File: config.mk
export PLATFORM = ihp-sg13g2
export DESIGN_NAME = imem_load_ctrl
export DESIGN_NICKNAME = d
export VERILOG_FILES = /design/src/rtl/imem_load_ctrl.sv
export SDC_FILE = /design/constraint.sdc
export NUM_CORES = 1
export LEC_CHECK = 0
export BUFFER_PORTS_ARGS = -buffer_cell sg13g2_buf_2
export CAP_MARGIN = 25
export CELL_PAD_IN_SITES_DETAIL_PLACEMENT = 0
export CELL_PAD_IN_SITES_GLOBAL_PLACEMENT = 2
export CORE_MARGIN = 24
export CORE_UTILIZATION = 35
export DETAILED_ROUTE_END_ITERATION = 12
export GPL_TIMING_DRIVEN = 0
export PLACE_DENSITY_LB_ADDON = 0.1
export RECOVER_POWER = 50
export SYNTH_ARGS = -nofsm -noshare
export SYNTH_HDL_FRONTEND = slang
export SYNTH_SLANG_ARGS = --single-unit
export TNS_END_PERCENT = 100
File: constraint.sdc
create_clock -name clk -period 3.68 [get_ports clk]
set_clock_uncertainty 0.1 [all_clocks]
set_input_delay 0.368 -clock clk [delete_from_list [all_inputs] [get_ports clk]]
set_output_delay 0.368 -clock clk [all_outputs]
set_load 0.02 [all_outputs]
File: src/rtl/imem_load_ctrl.sv
// rtl/imem_load_ctrl.sv - serial program loader and fetch port for a 32-bit instruction memory
// A little-endian word count header is followed by that many words, then the core is released.
module imem_load_ctrl #(
  parameter int DEPTH_WORDS = 32
) (
  input  logic        clk,
  input  logic        rst,
  input  logic [7:0]  rx_data,
  input  logic        rx_valid,
  output logic        rx_ready,
  input  logic        fetch_req,
  input  logic [31:0] fetch_addr,
  output logic [31:0] fetch_instr,
  output logic        fetch_valid,
  output logic        core_start,
  output logic        loading,
  output logic        load_err,
  output logic        mem_we,
  output logic        mem_en,
  output logic [31:0] mem_addr,
  output logic [31:0] mem_din,
  input  logic [31:0] mem_dout
);

  typedef enum logic [1:0] {S_HDR, S_LOAD, S_RUN, S_ERR} state_t;

  localparam logic [31:0] DEPTH_W = 32'(DEPTH_WORDS);

  state_t      state_q, state_d;
  logic        active_q;
  logic [1:0]  byte_cnt_q, byte_cnt_d;
  logic [31:0] word_q, word_d;
  logic [31:0] word_count_q, word_count_d;
  logic [5:0]  wr_ptr_q, wr_ptr_d;
  logic        wr_pend_q, wr_pend_d;
  logic        core_start_q, core_start_d;
  logic        fetch_valid_q, fetch_valid_d;
  logic        accept;
  logic [31:0] full_word;

  // active_q holds the byte interface closed until the first edge after reset release
  assign rx_ready    = active_q && (state_q == S_HDR || state_q == S_LOAD);
  assign loading     = rx_ready;
  assign load_err    = (state_q == S_ERR);
  assign accept      = rx_valid && rx_ready;
  assign full_word   = {rx_data, word_q[23:0]};
  assign core_start  = core_start_q;
  assign fetch_valid = fetch_valid_q;
  assign fetch_instr = fetch_valid_q ? mem_dout : 32'd0;

  always_ff @(posedge clk or negedge rst) begin
    if (!rst) begin
      state_q       <= S_HDR;
      active_q      <= 1'b0;
      byte_cnt_q    <= 2'd0;
      word_q        <= 32'd0;
      word_count_q  <= 32'd0;
      wr_ptr_q      <= 6'd0;
      wr_pend_q     <= 1'b0;
      core_start_q  <= 1'b0;
      fetch_valid_q <= 1'b0;
    end else begin
      state_q       <= state_d;
      active_q      <= 1'b1;
      byte_cnt_q    <= byte_cnt_d;
      word_q        <= word_d;
      word_count_q  <= word_count_d;
      wr_ptr_q      <= wr_ptr_d;
      wr_pend_q     <= wr_pend_d;
      core_start_q  <= core_start_d;
      fetch_valid_q <= fetch_valid_d;
    end
  end

  always_comb begin
    state_d      = state_q;
    byte_cnt_d   = byte_cnt_q;
    word_d       = word_q;
    word_count_d = word_count_q;
    wr_ptr_d     = wr_ptr_q;
    wr_pend_d    = 1'b0;
    mem_we       = 1'b0;
    mem_en       = 1'b0;
    mem_addr     = 32'd0;
    mem_din      = 32'd0;

    if (accept) begin
      byte_cnt_d = byte_cnt_q + 2'd1;
      word_d[{byte_cnt_q, 3'b000} +: 8] = rx_data;
    end

    // word_q still holds the completed word during its write cycle; the next byte lands at its end
    if (wr_pend_q) begin
      mem_we   = 1'b1;
      mem_en   = 1'b1;
      mem_addr = {24'd0, wr_ptr_q, 2'b00};
      mem_din  = word_q;
      wr_ptr_d = wr_ptr_q + 6'd1;
      if ({26'd0, wr_ptr_q} == word_count_q - 32'd1) begin
        state_d = S_RUN;
      end
    end

    if (accept && byte_cnt_q == 2'd3) begin
      case (state_q)
        S_HDR: begin
          word_count_d = full_word;
          wr_ptr_d     = 6'd0;
          if (full_word == 32'd0) begin
            state_d = S_RUN;
          end else if (full_word > DEPTH_W) begin
            state_d = S_ERR;
          end else begin
            state_d = S_LOAD;
          end
        end
        S_LOAD:  wr_pend_d = 1'b1;
        default: ;
      endcase
    end

    if (state_q == S_RUN) begin
      mem_en   = fetch_req;
      mem_addr = fetch_addr;
    end

    core_start_d  = (state_d == S_RUN) && (state_q != S_RUN);
    fetch_valid_d = (state_q == S_RUN) && fetch_req;
  end

endmodule
==> results.md, run 1 <==
- Area leader, netlist: dfrbpq_1
- Hold WC Path Type: input pin to register
- Type of the worst setup path: register to register
- Power density over the cells: around 220 nW/µm²
- Placed Instances: 585
- Sum of Metal3 wire segment lengths after detailed routing: 9377 µm
- Worst slew slack as a fraction of its limit: 64.90%
- Hpwl dp: 16140 µm
- Slew Viols, Final: 0
- Number of cell instances on the worst register-to-register path: 10
- Post-CTS Setup Repair Bufs: 0
- Cell area after layout: 9876 µm²
- Number of routed nets with antenna violations: 0
- Metal4 Routed Length: 27 µm
- Die area: 37190 µm²
- PnR Total Power: 2.174 mW
- Setup crit end kind: register
- Die Wd: 192.8 µm
- Nets: 680
- Reg2Reg Launch Point: state_q[1]
- Cell count of the worst hold path: 2
- Maximum level of the CTS H-tree: 4
- Worst hold margin: 0.1354 ns
- Total inserted antenna cells: 0
- Sequential fraction of the synthesis area: 52.04%
- Net count after synthesis: roughly 450
- Leading cell type in the layout, fill and taps excluded: buf_2
- Die Y: 192.8 µm
- Internal reg-to-reg setup slack: 1.36 ns
- Initial detailed-routing violation count: 99
- Initial antenna violation count: 0
- Total routing usage reported by global routing: 6.960%
- Area of the mapped netlist: 7343 µm²
- Clock-pin slew reported for the worst setup and hold paths after clock tree synthesis: ~0.030 ns
- Clock period minus worst slack: 2.320 ns
- Category of the worst setup path launch point: register
- Number of cell rows: 37
- Share of Yosys cell area claimed by the top area cell type: a little over half
- First-pass GRT wire length: ~28000 µm
- Core occupancy in the finished layout: 48.87%
- Final Worst Setup Slack: 1.360 ns
- Most area-consuming cells after synthesis: dfrbpq_1 52%, mux2_1 16%, and2_1 12%
- Largest buffer count on any clock path: 2
- Final worst path period share: a little over three fifths
- CTS tree: done
- Routed vias: 3300
- Routed wire length per instance: around 32 µm
- Hold path start: fetch_req
- Fin cells: between 600 and 700
- Count of cells resized by post-cts repair: 0
- Total global routing overflow: 0
- TritonRoute pass-1 iters: 4
- Cells after Synth: 376
- Netlist cell types: 34
- Endpoint of the worst hold path: fetch_valid
- Clk root buf: buf_8
- Weighted congestion at the end of routability-driven global placement: 0.6042
- Core Box Area: 20210 µm²
- Number of warnings reported in the yosys synthesis log: 1
- Fraction of final layout cells with drive strength greater than 1: 31.13%
- Sinks on Clock Net: 78
- Worst Max-Slew Pin Slew: between 0.8 and 0.9 ns
- Residual DRC: 0
- Number of synthesized register bits: 78
- Data required time of the worst path: 3.75 ns
- TAP cells: 0
- Final hold violations: 0
- Max Fclk: approximately 430 MHz
- End of the worst register-to-register path: word_count_q[26]
- Data arrival time of the worst path: 2.39 ns
- IO Port Bufs: 178
- Average cell area after synthesis: 19.53 µm²
- Worst supply voltage drop on vdd: 2131 µV
- Setup repair after global routing missed its margin: no
- Worst-path fanout max: 8
- Wire length after detailed routing: 19560 µm
- Run status: finished with violations
- Top-Level Pins: 179
- Via count of the first global-routing pass: about 3600
- Failing checks: fanout limit
- Max-fanout violation count: 1
- Area after DPL: a little over 9000 µm²
- Clk Latency, worst-skew pair: 0.29 ns
- Num CTS Buffers: 17
- Ratio of routed vias to standard cells: 5.464
- Setup-failing EPs final: 0
- Metal2 Wirelength: 10150 µm
- Leading cell types in the layout, fill and taps excluded: 163 x buf_2, 98 x and2_1, 78 x dfrbpq_1, 63 x buf_1, 63 x mux2_1
- Initial core utilization: about 36%
- Largest net degree at the start of global routing: 17
- Predominant post-synthesis flop cell: dfrbpq_1
- Max-Cap Viols: 0
- Synth-to-layout area growth: 34.49%
- Hold Buf Count CTS: 0
- Leakage power summed over all cells: 722.6 nW
- Final setup TNS: 0 ns
- Place WS: around 1.4 ns
## sequential cells by signal, summed over array words and instances, names as in the netlist
register / flops
word_count_q: 32
word_q: 32
wr_ptr_q: 6
byte_cnt_q: 2
state_q: 2
active_q: 1
core_start: 1
fetch_valid: 1
wr_pend_q: 1
## metal layers
| metal | track usage [%] | share of wire, % | vias up |
|---|---|---|---|
| Metal2 | 16.73 | 52 | 1499 |
| Metal1 | - | - | 1789 |
| Metal5 | 0 | 0 | - |
| Metal3 | 11.65 | 48 | 12 |
| Metal4 | 0 | 0.14 | 0 |
## critical path, cell delays in order (launching register included)
cell and delay [ns]:
dfrbpq_1 0.20, nor2b_1 0.17, and4_1 0.20, buf_1 0.14
buf_1 0.24, nor2b_2 0.19, buf_8 0.09, buf_1 0.25
buf_16 0.15, buf_1 0.24, mux2_1 0.23
## kinds of logic (layout without fill, tap and decap cells)
family | after synthesis | in the layout | share of synthesized area, %
xor+xnor | 12 | 12 | 2.372
mux | 63 | 63 | 15.57
compound gates | 17 | 17 | 2.421
other cells | 1 | 1 | 0.09884
simple gates | 178 | 178 | 22.71
flops | 78 | 78 | 52.04
buf+inv | 27 | 255 | 4.794
## power breakdown
group | switching [mW] | internal [mW]
Clock | 0.275 | 0.651
Combinational | 0.0642 | 0.0518
Sequential | 0.000166 | 1.13
## synth_stat cells, types with 2 or more instances
master / count
o21ai_1: 10
nor2b_2: 2
nor3_1: 3
nand2_1: 17
a22oi_1: 2
xor2_1: 4
buf_8: 3
inv_1: 5
mux2_1: 63
nor4_1: 14
nor2_1: 13
buf_16: 3
nor2b_1: 7
or2_1: 2
and2_1: 98
a221oi_1: 3
nand3_1: 3
nand4_1: 3
buf_1: 15
nand2b_1: 4
nor3_2: 2
xnor2_1: 8
or4_1: 4
dfrbpq_1: 78
## area by class of cell
cell class | count | area, µm²
repair buffers | 209 | 1811
fillers | 1156 | 10330
inverters | 5 | 27.22
tie cells | 1 | 7.258
flip-flops and latches | 78 | 3821
clock inverters | 2 | 10.89
clock buffers | 17 | 749.3
plain buffers | 22 | 308.4
multi-input cells | 270 | 3141
## worst max path at each step
stage	from	endpoint	slack (ns)	cells past startpoint
final	state_q[1]	word_count_q[26]	1.36	10
after global routing	state_q[1]	word_count_q[24]	1.15	10
after CTS	state_q[1]	word_count_q[24]	1.45	10
after detailed placement	rx_valid	word_count_q[26]	1.37	10
after global placement	rst	fetch_valid	1.98	1
after floorplan	active_q	word_count_q[5]	2.39	7
No activity file was read; power rests on OpenSTA's default activity.
==> run 2, diff against run 1 <==
--- a/config.mk
+++ b/config.mk
@@ -5,12 +5,13 @@
 export SDC_FILE = /design/constraint.sdc
 export NUM_CORES = 1
 export LEC_CHECK = 0
+export ABC_AREA = 1
 export BUFFER_PORTS_ARGS = -buffer_cell sg13g2_buf_2
 export CAP_MARGIN = 25
 export CELL_PAD_IN_SITES_DETAIL_PLACEMENT = 0
 export CELL_PAD_IN_SITES_GLOBAL_PLACEMENT = 2
 export CORE_MARGIN = 24
-export CORE_UTILIZATION = 35
+export CORE_UTILIZATION = 27
 export DETAILED_ROUTE_END_ITERATION = 12
 export GPL_TIMING_DRIVEN = 0
 export PLACE_DENSITY_LB_ADDON = 0.1
==> constraint.sdc (replaced) <==
create_clock -name clk -period 2 [get_ports clk]
set_clock_uncertainty 0.1 [all_clocks]
set_input_delay 0.2 -clock clk [delete_from_list [all_inputs] [get_ports clk]]
set_output_delay 0.2 -clock clk [all_outputs]
set_load 0.02 [all_outputs]
==> results.md, run 2 <==
- Run status: finished with violations (unchanged)
- Failing checks: fanout limit (unchanged)
- Final hold violations: 0 (unchanged)
- Leading cell types in the layout, fill and taps excluded: 162 x buf_2, 131 x nand2_1, 109 x inv_1, 78 x dfrbpq_1, 70 x buf_1 (was 163 x buf_2, 98 x and2_1, 78 x dfrbpq_1, 63 x buf_1, 63 x mux2_1)
- Post-CTS Setup Repair Bufs: 0 (unchanged)
- TAP cells: 0 (unchanged)
- Final Worst Setup Slack: 0.2190 ns (was 1.360 ns)
- Slew Viols, Final: 0 (unchanged)
- Hold WC Path Type: input pin to register (unchanged)
- Total global routing overflow: 0 (unchanged)
- Routed vias: 4096 (was 3300)
- Area of the mapped netlist: 7579 µm² (was 7343 µm²)
- Total inserted antenna cells: 0 (unchanged)
- IO Port Bufs: 178 (unchanged)
- Cell count of the worst hold path: 3 (was 2)
- Initial antenna violation count: 0 (unchanged)
- TritonRoute pass-1 iters: 4 (unchanged)
- Max-fanout violation count: 1 (unchanged)
- Place WS: 0.07215 ns (was 1.372 ns)
- Number of warnings reported in the yosys synthesis log: 1 (unchanged)
- Leading cell type by number of instances after synthesis: nand2_1 (was and2_1)
- Worst slew slack as a fraction of its limit: 78.81% (was 64.90%)
- Setup repair after global routing missed its margin: no (unchanged)
- Residual DRC: 0 (unchanged)
- Share of Yosys cell area claimed by the top area cell type: 50.42% (was 52.04%)
- Clk Latency, worst-skew pair: 0.29 ns (about the same)
- Data required time of the worst path: 1.70 ns (was 3.75 ns)
- Global routing usage on Metal3: 11.62% (was 11.65%)
- Max-Cap Viols: 0 (unchanged)
- Top-Level Pins: 179 (unchanged)
- Final setup TNS: 0 ns (unchanged)
- Category of the worst setup path launch point: register (unchanged)
- Largest registers: word_count_q x32, word_q x32, wr_ptr_q x6 (unchanged)
- Via count of the first global-routing pass: 4339 (was 3603)
- Top cells by instance count after synthesis: 131 x nand2_1, 107 x inv_1, 78 x dfrbpq_1, 60 x nor2_1, 37 x o21ai_1 (was 98 x and2_1, 78 x dfrbpq_1, 63 x mux2_1, 17 x nand2_1, 15 x buf_1)
- Ratio of routed vias to standard cells: 5.159 (was 5.464)
- Netlist cell types: 29 (was 34)
- Hpwl dp: 19020 µm (was 16140 µm)
- Leakage power summed over all cells: 1113 nW (was 722.6 nW)
- Total routing usage reported by global routing: 6.418% (was 6.960%)
- Number of cell rows: 43 (was 37)
- Maximum level of the CTS H-tree: 4 (unchanged)
- Die area: 46460 µm² (was 37190 µm²)
- Clk root buf: buf_8 (unchanged)
- Setup crit end kind: output pin (was register)
- Nets: 870 (was 680)
- Num CTS Buffers: 17 (unchanged)
- Net count after synthesis: 631 (was 452)
- Cells after Synth: 555 (was 376)
- Predominant post-synthesis flop cell: dfrbpq_1 (unchanged)
- Global routing usage on Metal2: 14.29% (was 16.73%)
- Routed wire length per instance: 28.48 µm (was 32.38 µm)
- Initial core utilization: 27.83% (was 36.34%)
- First-pass GRT wire length: 32190 µm (was 28110 µm)
- Wire length after detailed routing: 22620 µm (was 19560 µm)
- Number of synthesized register bits: 78 (unchanged)
- Cell area after layout: 10290 µm² (was 9876 µm²)
- Synth-to-layout area growth: 35.72% (was 34.49%)
- Weighted congestion at the end of routability-driven global placement: 0.5704 (was 0.6042)
- Average cell area after synthesis: 13.66 µm² (was 19.53 µm²)
- Worst-path fanout max: 8 (unchanged)
- Number of cell instances on the worst register-to-register path: 11 (was 10)
- Power density over the cells: 376.5 nW/µm² (was 220.1 nW/µm²)
- Area after DPL: 9440 µm² (was 9183 µm²)
- Setup-failing EPs final: 0 (unchanged)
- GRT Metal4 Usage: 0% (unchanged)
- Leading cell type in the layout, fill and taps excluded: buf_2 (unchanged)
- Initial detailed-routing violation count: 142 (was 99)
- Worst supply voltage drop on vdd: 8668 µV (was 2131 µV)
- Max Fclk: 561.5 MHz
- Fraction of final layout cells with drive strength greater than 1: 25.31% (was 31.13%)
- Worst Max-Slew Pin Slew: 0.5313 ns (was 0.8801 ns)
- Clock period minus worst slack: 1.781 ns
- Most area-consuming cells after synthesis: dfrbpq_1 50%, nand2_1 13%, inv_1 7.7% (was dfrbpq_1 52%, mux2_1 16%, and2_1 12%)
- Number of routed nets with antenna violations: 0 (unchanged)
- Die Y: 215.5 µm (was 192.8 µm)
- Number of inserted filler cells in the final layout: 1792 (was 1156)
- GR peak layer: Metal2 (unchanged)
- Die Wd: 215.5 µm (was 192.8 µm)
- Clock-pin slew reported for the worst setup and hold paths after clock tree synthesis: 0.03 ns (about the same)
- Type of the worst setup path: register to output pin (was register to register)
- Final worst path period share: 89.05%
- CTS tree: done (unchanged)
- Core Box Area: 27230 µm² (was 20210 µm²)
- Sinks on Clock Net: 78 (unchanged)
- Largest net degree at the start of global routing: 17 (unchanged)
- Sequential fraction of the synthesis area: 50.42% (was 52.04%)
- Largest buffer count on any clock path: 2 (unchanged)
- Data arrival time of the worst path: 1.48 ns (was 2.39 ns)
- Area leader, netlist: dfrbpq_1 (unchanged)
-- run 2: changes by cell type in the layout (fill, tap and decap cells not counted), sizes merged, moves of 6 or more --
| cell | change |
|---|---|
| a21oi | +28 |
| and2 | -96 |
| dlygate4sd3 | +8 |
| inv | +103 |
| mux2 | -56 |
| nand2 | +122 |
| nand3 | +6 |
| nor2 | +53 |
| nor2b | +20 |
| nor4 | -11 |
| o21ai | +27 |
-- run 2: repair_timing --
action	4_1_cts	5_1_grt
resized for setup	0	2
hold buffers	8	0
endpoints found under the hold margin	8	0
setup endpoints to repair	0	23
-- run 2: final cells by class --
| class | instances | area (µm²) | share of cell area, % |
|---|---|---|---|
| plain buffers | 24 | 226.8 | 2.205 |
| clock buffers | 17 | 749.3 | 7.285 |
| clock inverters | 2 | 10.89 | 0.1058 |
| inverters | 108 | 589.7 | 5.733 |
| multi-input cells | 344 | 2923 | 28.42 |
| flip-flops and latches | 78 | 3821 | 37.15 |
| tie cells | 1 | 7.258 | 0.07056 |
| repair buffers | 220 | 1958 | 19.03 |
-- run 2: power breakdown --
group	internal, mW	switching, mW
Sequential	2.05	0.000118
Combinational	0.0605	0.0503
Clock	1.20	0.513
Total	3.31	0.563
-- run 2: metrics by stage --
stage	hold slack (ns)	std cells	utilization, %	total power, mW
3_5_place_dp	0.1942	767	34.67	2.170
4_1_cts	0.003988	794	37.94	3.904
6_report	0.02211	794	37.78	3.872
3_3_place_gp	0.1918	733	33.76	2.165
5_1_grt	0.01163	794	37.78	3.959
2_1_floorplan	0.1783	555	-	2.086
-- run 2: routing by layer --
metal	wire, µm	vias to the layer above	share of wire [%]
Metal1	-	2217	-
Metal2	11150	1853	49
Metal5	0	-	0
Metal4	86	0	0.38
Metal3	11380	26	50
-- run 2: logic make-up (layout without fill, tap and decap cells) --
kind of cell    count (synthesis)  in the layout  share of synthesized area [%]
other cells                     1              1                        0.09576
xor+xnor                        5              5                         0.9576
compound gates                 67             67                          8.068
buf+inv                       132            371                          10.82
mux                             7              7                          1.700
simple gates                  265            265                          27.94
flops                          78             78                          50.42
-- run 2: worst max-delay path: stages, from the launching register on --
cell and delay [ns]:
dfrbpq_1 0.22, inv_1 0.07, nand2_1 0.16, buf_8 0.13, buf_1 0.14, buf_1 0.13
buf_1 0.14, nor2b_1 0.08, buf_2 0.12
-- run 2: final timing paths --
path	startpoint	slack, ns	end
worst min-delay path	rx_data[2]	0.02	word_q[10]
worst max register to register	state_q[1]	0.23	word_count_q[23]
worst min register to register	word_q[29]	0.20	word_q[29]
max in group asynchronous	rst	1.20	word_count_q[11]
worst max-delay path	state_q[0]	0.22	mem_addr[30]
min in group asynchronous	rst	0.24	word_q[8]
==> run 3, diff against run 2 <==
--- a/config.mk
+++ b/config.mk
@@ -6,13 +6,13 @@
 export NUM_CORES = 1
 export LEC_CHECK = 0
 export ABC_AREA = 1
-export BUFFER_PORTS_ARGS = -buffer_cell sg13g2_buf_2
 export CAP_MARGIN = 25
 export CELL_PAD_IN_SITES_DETAIL_PLACEMENT = 0
 export CELL_PAD_IN_SITES_GLOBAL_PLACEMENT = 2
 export CORE_MARGIN = 24
-export CORE_UTILIZATION = 27
+export CORE_UTILIZATION = 33
 export DETAILED_ROUTE_END_ITERATION = 12
+export DONT_BUFFER_PORTS = 1
 export GPL_TIMING_DRIVEN = 0
 export PLACE_DENSITY_LB_ADDON = 0.1
 export RECOVER_POWER = 50
==> constraint.sdc (replaced) <==
create_clock -name clk -period 2 [get_ports clk]
set_clock_uncertainty 0.1 [all_clocks]
set_input_delay 0.1 -clock clk [delete_from_list [all_inputs] [get_ports clk]]
set_output_delay 0.1 -clock clk [all_outputs]
set_load 0.02 [all_outputs]
==> results.md, run 3 (same netlist as run 2, synthesis figures left out) <==
- Worst slew slack as a fraction of its limit: 54.67% (was 78.81%)
- Largest buffer count on any clock path: 2 (unchanged)
- IO Port Bufs: 0 (was 178)
- Die Y: 199.5 µm (was 215.5 µm)
- Setup-failing EPs final: 0 (unchanged)
- Leading cell type in the layout, fill and taps excluded: nand2_1 (was buf_2)
- Run status: finished with violations (unchanged)
- Sinks on Clock Net: 78 (unchanged)
- Cell seen most often among critical-path stages: nor2_2 (was buf_1)
- Via count of the first global-routing pass: 3733 (was 4339)
- Fraction of final layout cells with drive strength greater than 1: 7.154% (was 25.31%)
- Cell area after layout: 8784 µm² (was 10290 µm²)
- Slew Viols, Final: 0 (unchanged)
- Routed vias: 3574 (was 4096)
- Residual DRC: 0 (unchanged)
- Total global routing overflow: 0 (unchanged)
- Clock-pin slew reported for the worst setup and hold paths after clock tree synthesis: 0.03 ns (about the same)
- Worst hold margin: 0.06297 ns (was 0.02211 ns)
- Clock period minus worst slack: 1.729 ns (was 1.781 ns)
- Wire length after detailed routing: 20160 µm (was 22620 µm)
- Data required time of the worst path: 2.06 ns (was 1.70 ns)
- Metal2 Wirelength: 10180 µm (was 11150 µm)
- Max Fclk: 578.5 MHz (was 561.5 MHz)
- Longest individual stage delay on the worst path: 0.22 ns (about the same)
- Leakage power summed over all cells: 893.9 nW (was 1113 nW)
- Largest registers: word_count_q x32, word_q x32, wr_ptr_q x6 (unchanged)
- TAP cells: 0 (unchanged)
- Number of inserted filler cells in the final layout: 1404 (was 1792)
- Metal4 Routed Length: 236 µm (was 86 µm)
- Initial antenna violation count: 0 (unchanged)
- Category of the worst setup path launch point: register (unchanged)
- Synth-to-layout area growth: 15.90% (was 35.72%)
- Internal reg-to-reg setup slack: 0.27 ns (was 0.23 ns)
- Worst supply voltage drop on vdd: 3121 µV (was 8668 µV)
- Core Box Area: 22290 µm² (was 27230 µm²)
- Total routing usage reported by global routing: 6.808% (was 6.418%)
- Setup repair after global routing missed its margin: no (unchanged)
- Clk Latency, worst-skew pair: 0.29 ns (about the same)
- Crit-path slowest cell: dfrbpq_1 (unchanged)
- Cell count of the worst hold path: 6 (was 3)
- Sum of Metal3 wire segment lengths after detailed routing: 9740 µm (was 11380 µm)
- First-pass GRT wire length: 29320 µm (was 32190 µm)
- Buffering stage count on the worst path with inverters included: 5 (was 6)
- Nets: 691 (was 870)
- Worst Max-Slew Pin Slew: 1.137 ns (was 0.5313 ns)
- Hold WC Path Type: input pin to register (unchanged)
- Number of cell rows: 39 (was 43)
- CTS tree: done (unchanged)
- Largest net degree at the start of global routing: 79 (was 17)
- Fin cells: 615 (was 794)
- End of the worst register-to-register path: word_count_q[25] (was word_count_q[23])
- Die area: 39820 µm² (was 46460 µm²)
- Top-Level Pins: 179 (unchanged)
- Failing checks: fanout limit (unchanged)
- Cell class contributing the biggest share of worst-path delay: simple AND/OR/NAND/NOR gates (was buffers and inverters)
- Area after DPL: 7717 µm² (was 9440 µm²)
- Sequential Area: 3821 µm² (unchanged)
- Hpwl dp: 16110 µm (was 19020 µm)
- Setup crit end kind: register (was output pin)
- Worst-path fanout max: 8 (unchanged)
- Die Wd: 199.5 µm (was 215.5 µm)
- Number of cell instances on the worst register-to-register path: 11 (unchanged)
- Reg2Reg Launch Point: state_q[1] (unchanged)
- Initial detailed-routing violation count: 188 (was 142)
- Num CTS Buffers: 17 (unchanged)
- Final worst path period share: 86.43% (was 89.05%)
- Hold path start: rx_data[7] (was rx_data[2])
- Type of the worst setup path: register to register (was register to output pin)
- Maximum level of the CTS H-tree: 4 (unchanged)
- Leading cell types in the layout, fill and taps excluded: 131 x nand2_1, 109 x inv_1, 78 x dfrbpq_1, 60 x nor2_1, 39 x buf_1 (was 162 x buf_2, 131 x nand2_1, 109 x inv_1, 78 x dfrbpq_1, 70 x buf_1)
- Placed Instances: 574 (was 767)
- Clk root buf: buf_8 (unchanged)
- Final hold violations: 0 (unchanged)
- Endpoint of the worst hold path: state_q[0] (was word_q[10])
- TritonRoute pass-1 iters: 4 (unchanged)
- Max-fanout violation count: 2 (was 1)
- Number of routed nets with antenna violations: 0 (unchanged)
- Area occupied by multi-input gates: 2930 µm² (was 2923 µm²)
- Data arrival time of the worst path: 1.79 ns (was 1.48 ns)
- Max-Cap Viols: 0 (unchanged)
- Weighted congestion at the end of routability-driven global placement: 0.6874 (was 0.5704)
- Initial core utilization: 34.00% (was 27.83%)
- Total inserted antenna cells: 0 (unchanged)
- Cell breakdown of the critical path: nor2b_2, nand2_2, nor2_2, inv_2, nor2_2, buf_8, buf_2, buf_4, buf_1, nor2_1, a21oi_1 (was inv_1, nand2_1, buf_8, buf_1, buf_1, buf_1, nor2b_1, buf_2)
- Ratio of routed vias to standard cells: 5.811 (was 5.159)
- Power density over the cells: 434.9 nW/µm² (was 376.5 nW/µm²)
- Routed wire length per instance: 32.77 µm (was 28.48 µm)
## run 3: how the worst max path moves through the flow
stage               depth (start not counted)        from          endpoint
CTS                                        11  state_q[1]   word_count_q[4]
finish                                     11  state_q[1]  word_count_q[25]
floorplan                                  13   wr_pend_q        core_start
global placement                            7  state_q[1]  word_count_q[21]
detailed placement                         11  state_q[1]   word_count_q[4]
global route                               11  state_q[1]   word_count_q[4]
## run 3: tightest hold or removal path: stages
cell and delay [ns]:
nor2_1 0.02, nand4_1 0.04, nor4_1 0.06, nand3_1 0.05, nand2_1 0.07, nand2_1 0.05
## run 3: metrics by stage
stage	worst slack [ns]	total power [mW]	setup TNS [ns]	utilization, %
finish	0.2714	3.820	0	39.41
global route	0.05584	3.921	0	39.41
CTS	0.1135	3.823	0	39.31
detailed placement	-0.01850	2.092	-0.06784	34.62
global placement	0.3912	2.092	0	34.00
floorplan	0.7580	2.086	0	-
## run 3: report_power, final
part	internal (mW)	switching, mW
Combinational	0.0243	0.0364
Sequential	2.05	0.000105
Clock	1.20	0.508
Total	3.27	0.545
## run 3: timing repair
item / 4_1_cts / 5_1_grt
resized for setup: 0 / 1
pin swaps: 1 / 0
endpoints found under the hold margin: 122 / 78
setup endpoints to repair: 20 / 18
setup buffers: 1 / 0
hold buffers: 17 / 2
## run 3: area by class of cell
class	count	area share (%)
Multi-Input combinational cell	344	33.36
Clock inverter	2	0.1239
Inverter	108	6.713
Tie cell	1	0.08263
Buffer	24	2.396
Clock buffer	17	8.531
Timing Repair Buffer	41	5.288
Sequential cell	78	43.50
## run 3: metal layers
| layer | vias to the layer above | part of all wire, % | global-route usage (%) |
|---|---|---|---|
| Metal1 | 1860 | - | - |
| Metal2 | 1680 | 50 | 16.09 |
| Metal3 | 34 | 48 | 11.51 |
| Metal4 | 0 | 1.2 | 0.08987 |
| Metal5 | - | 0 | 0 |
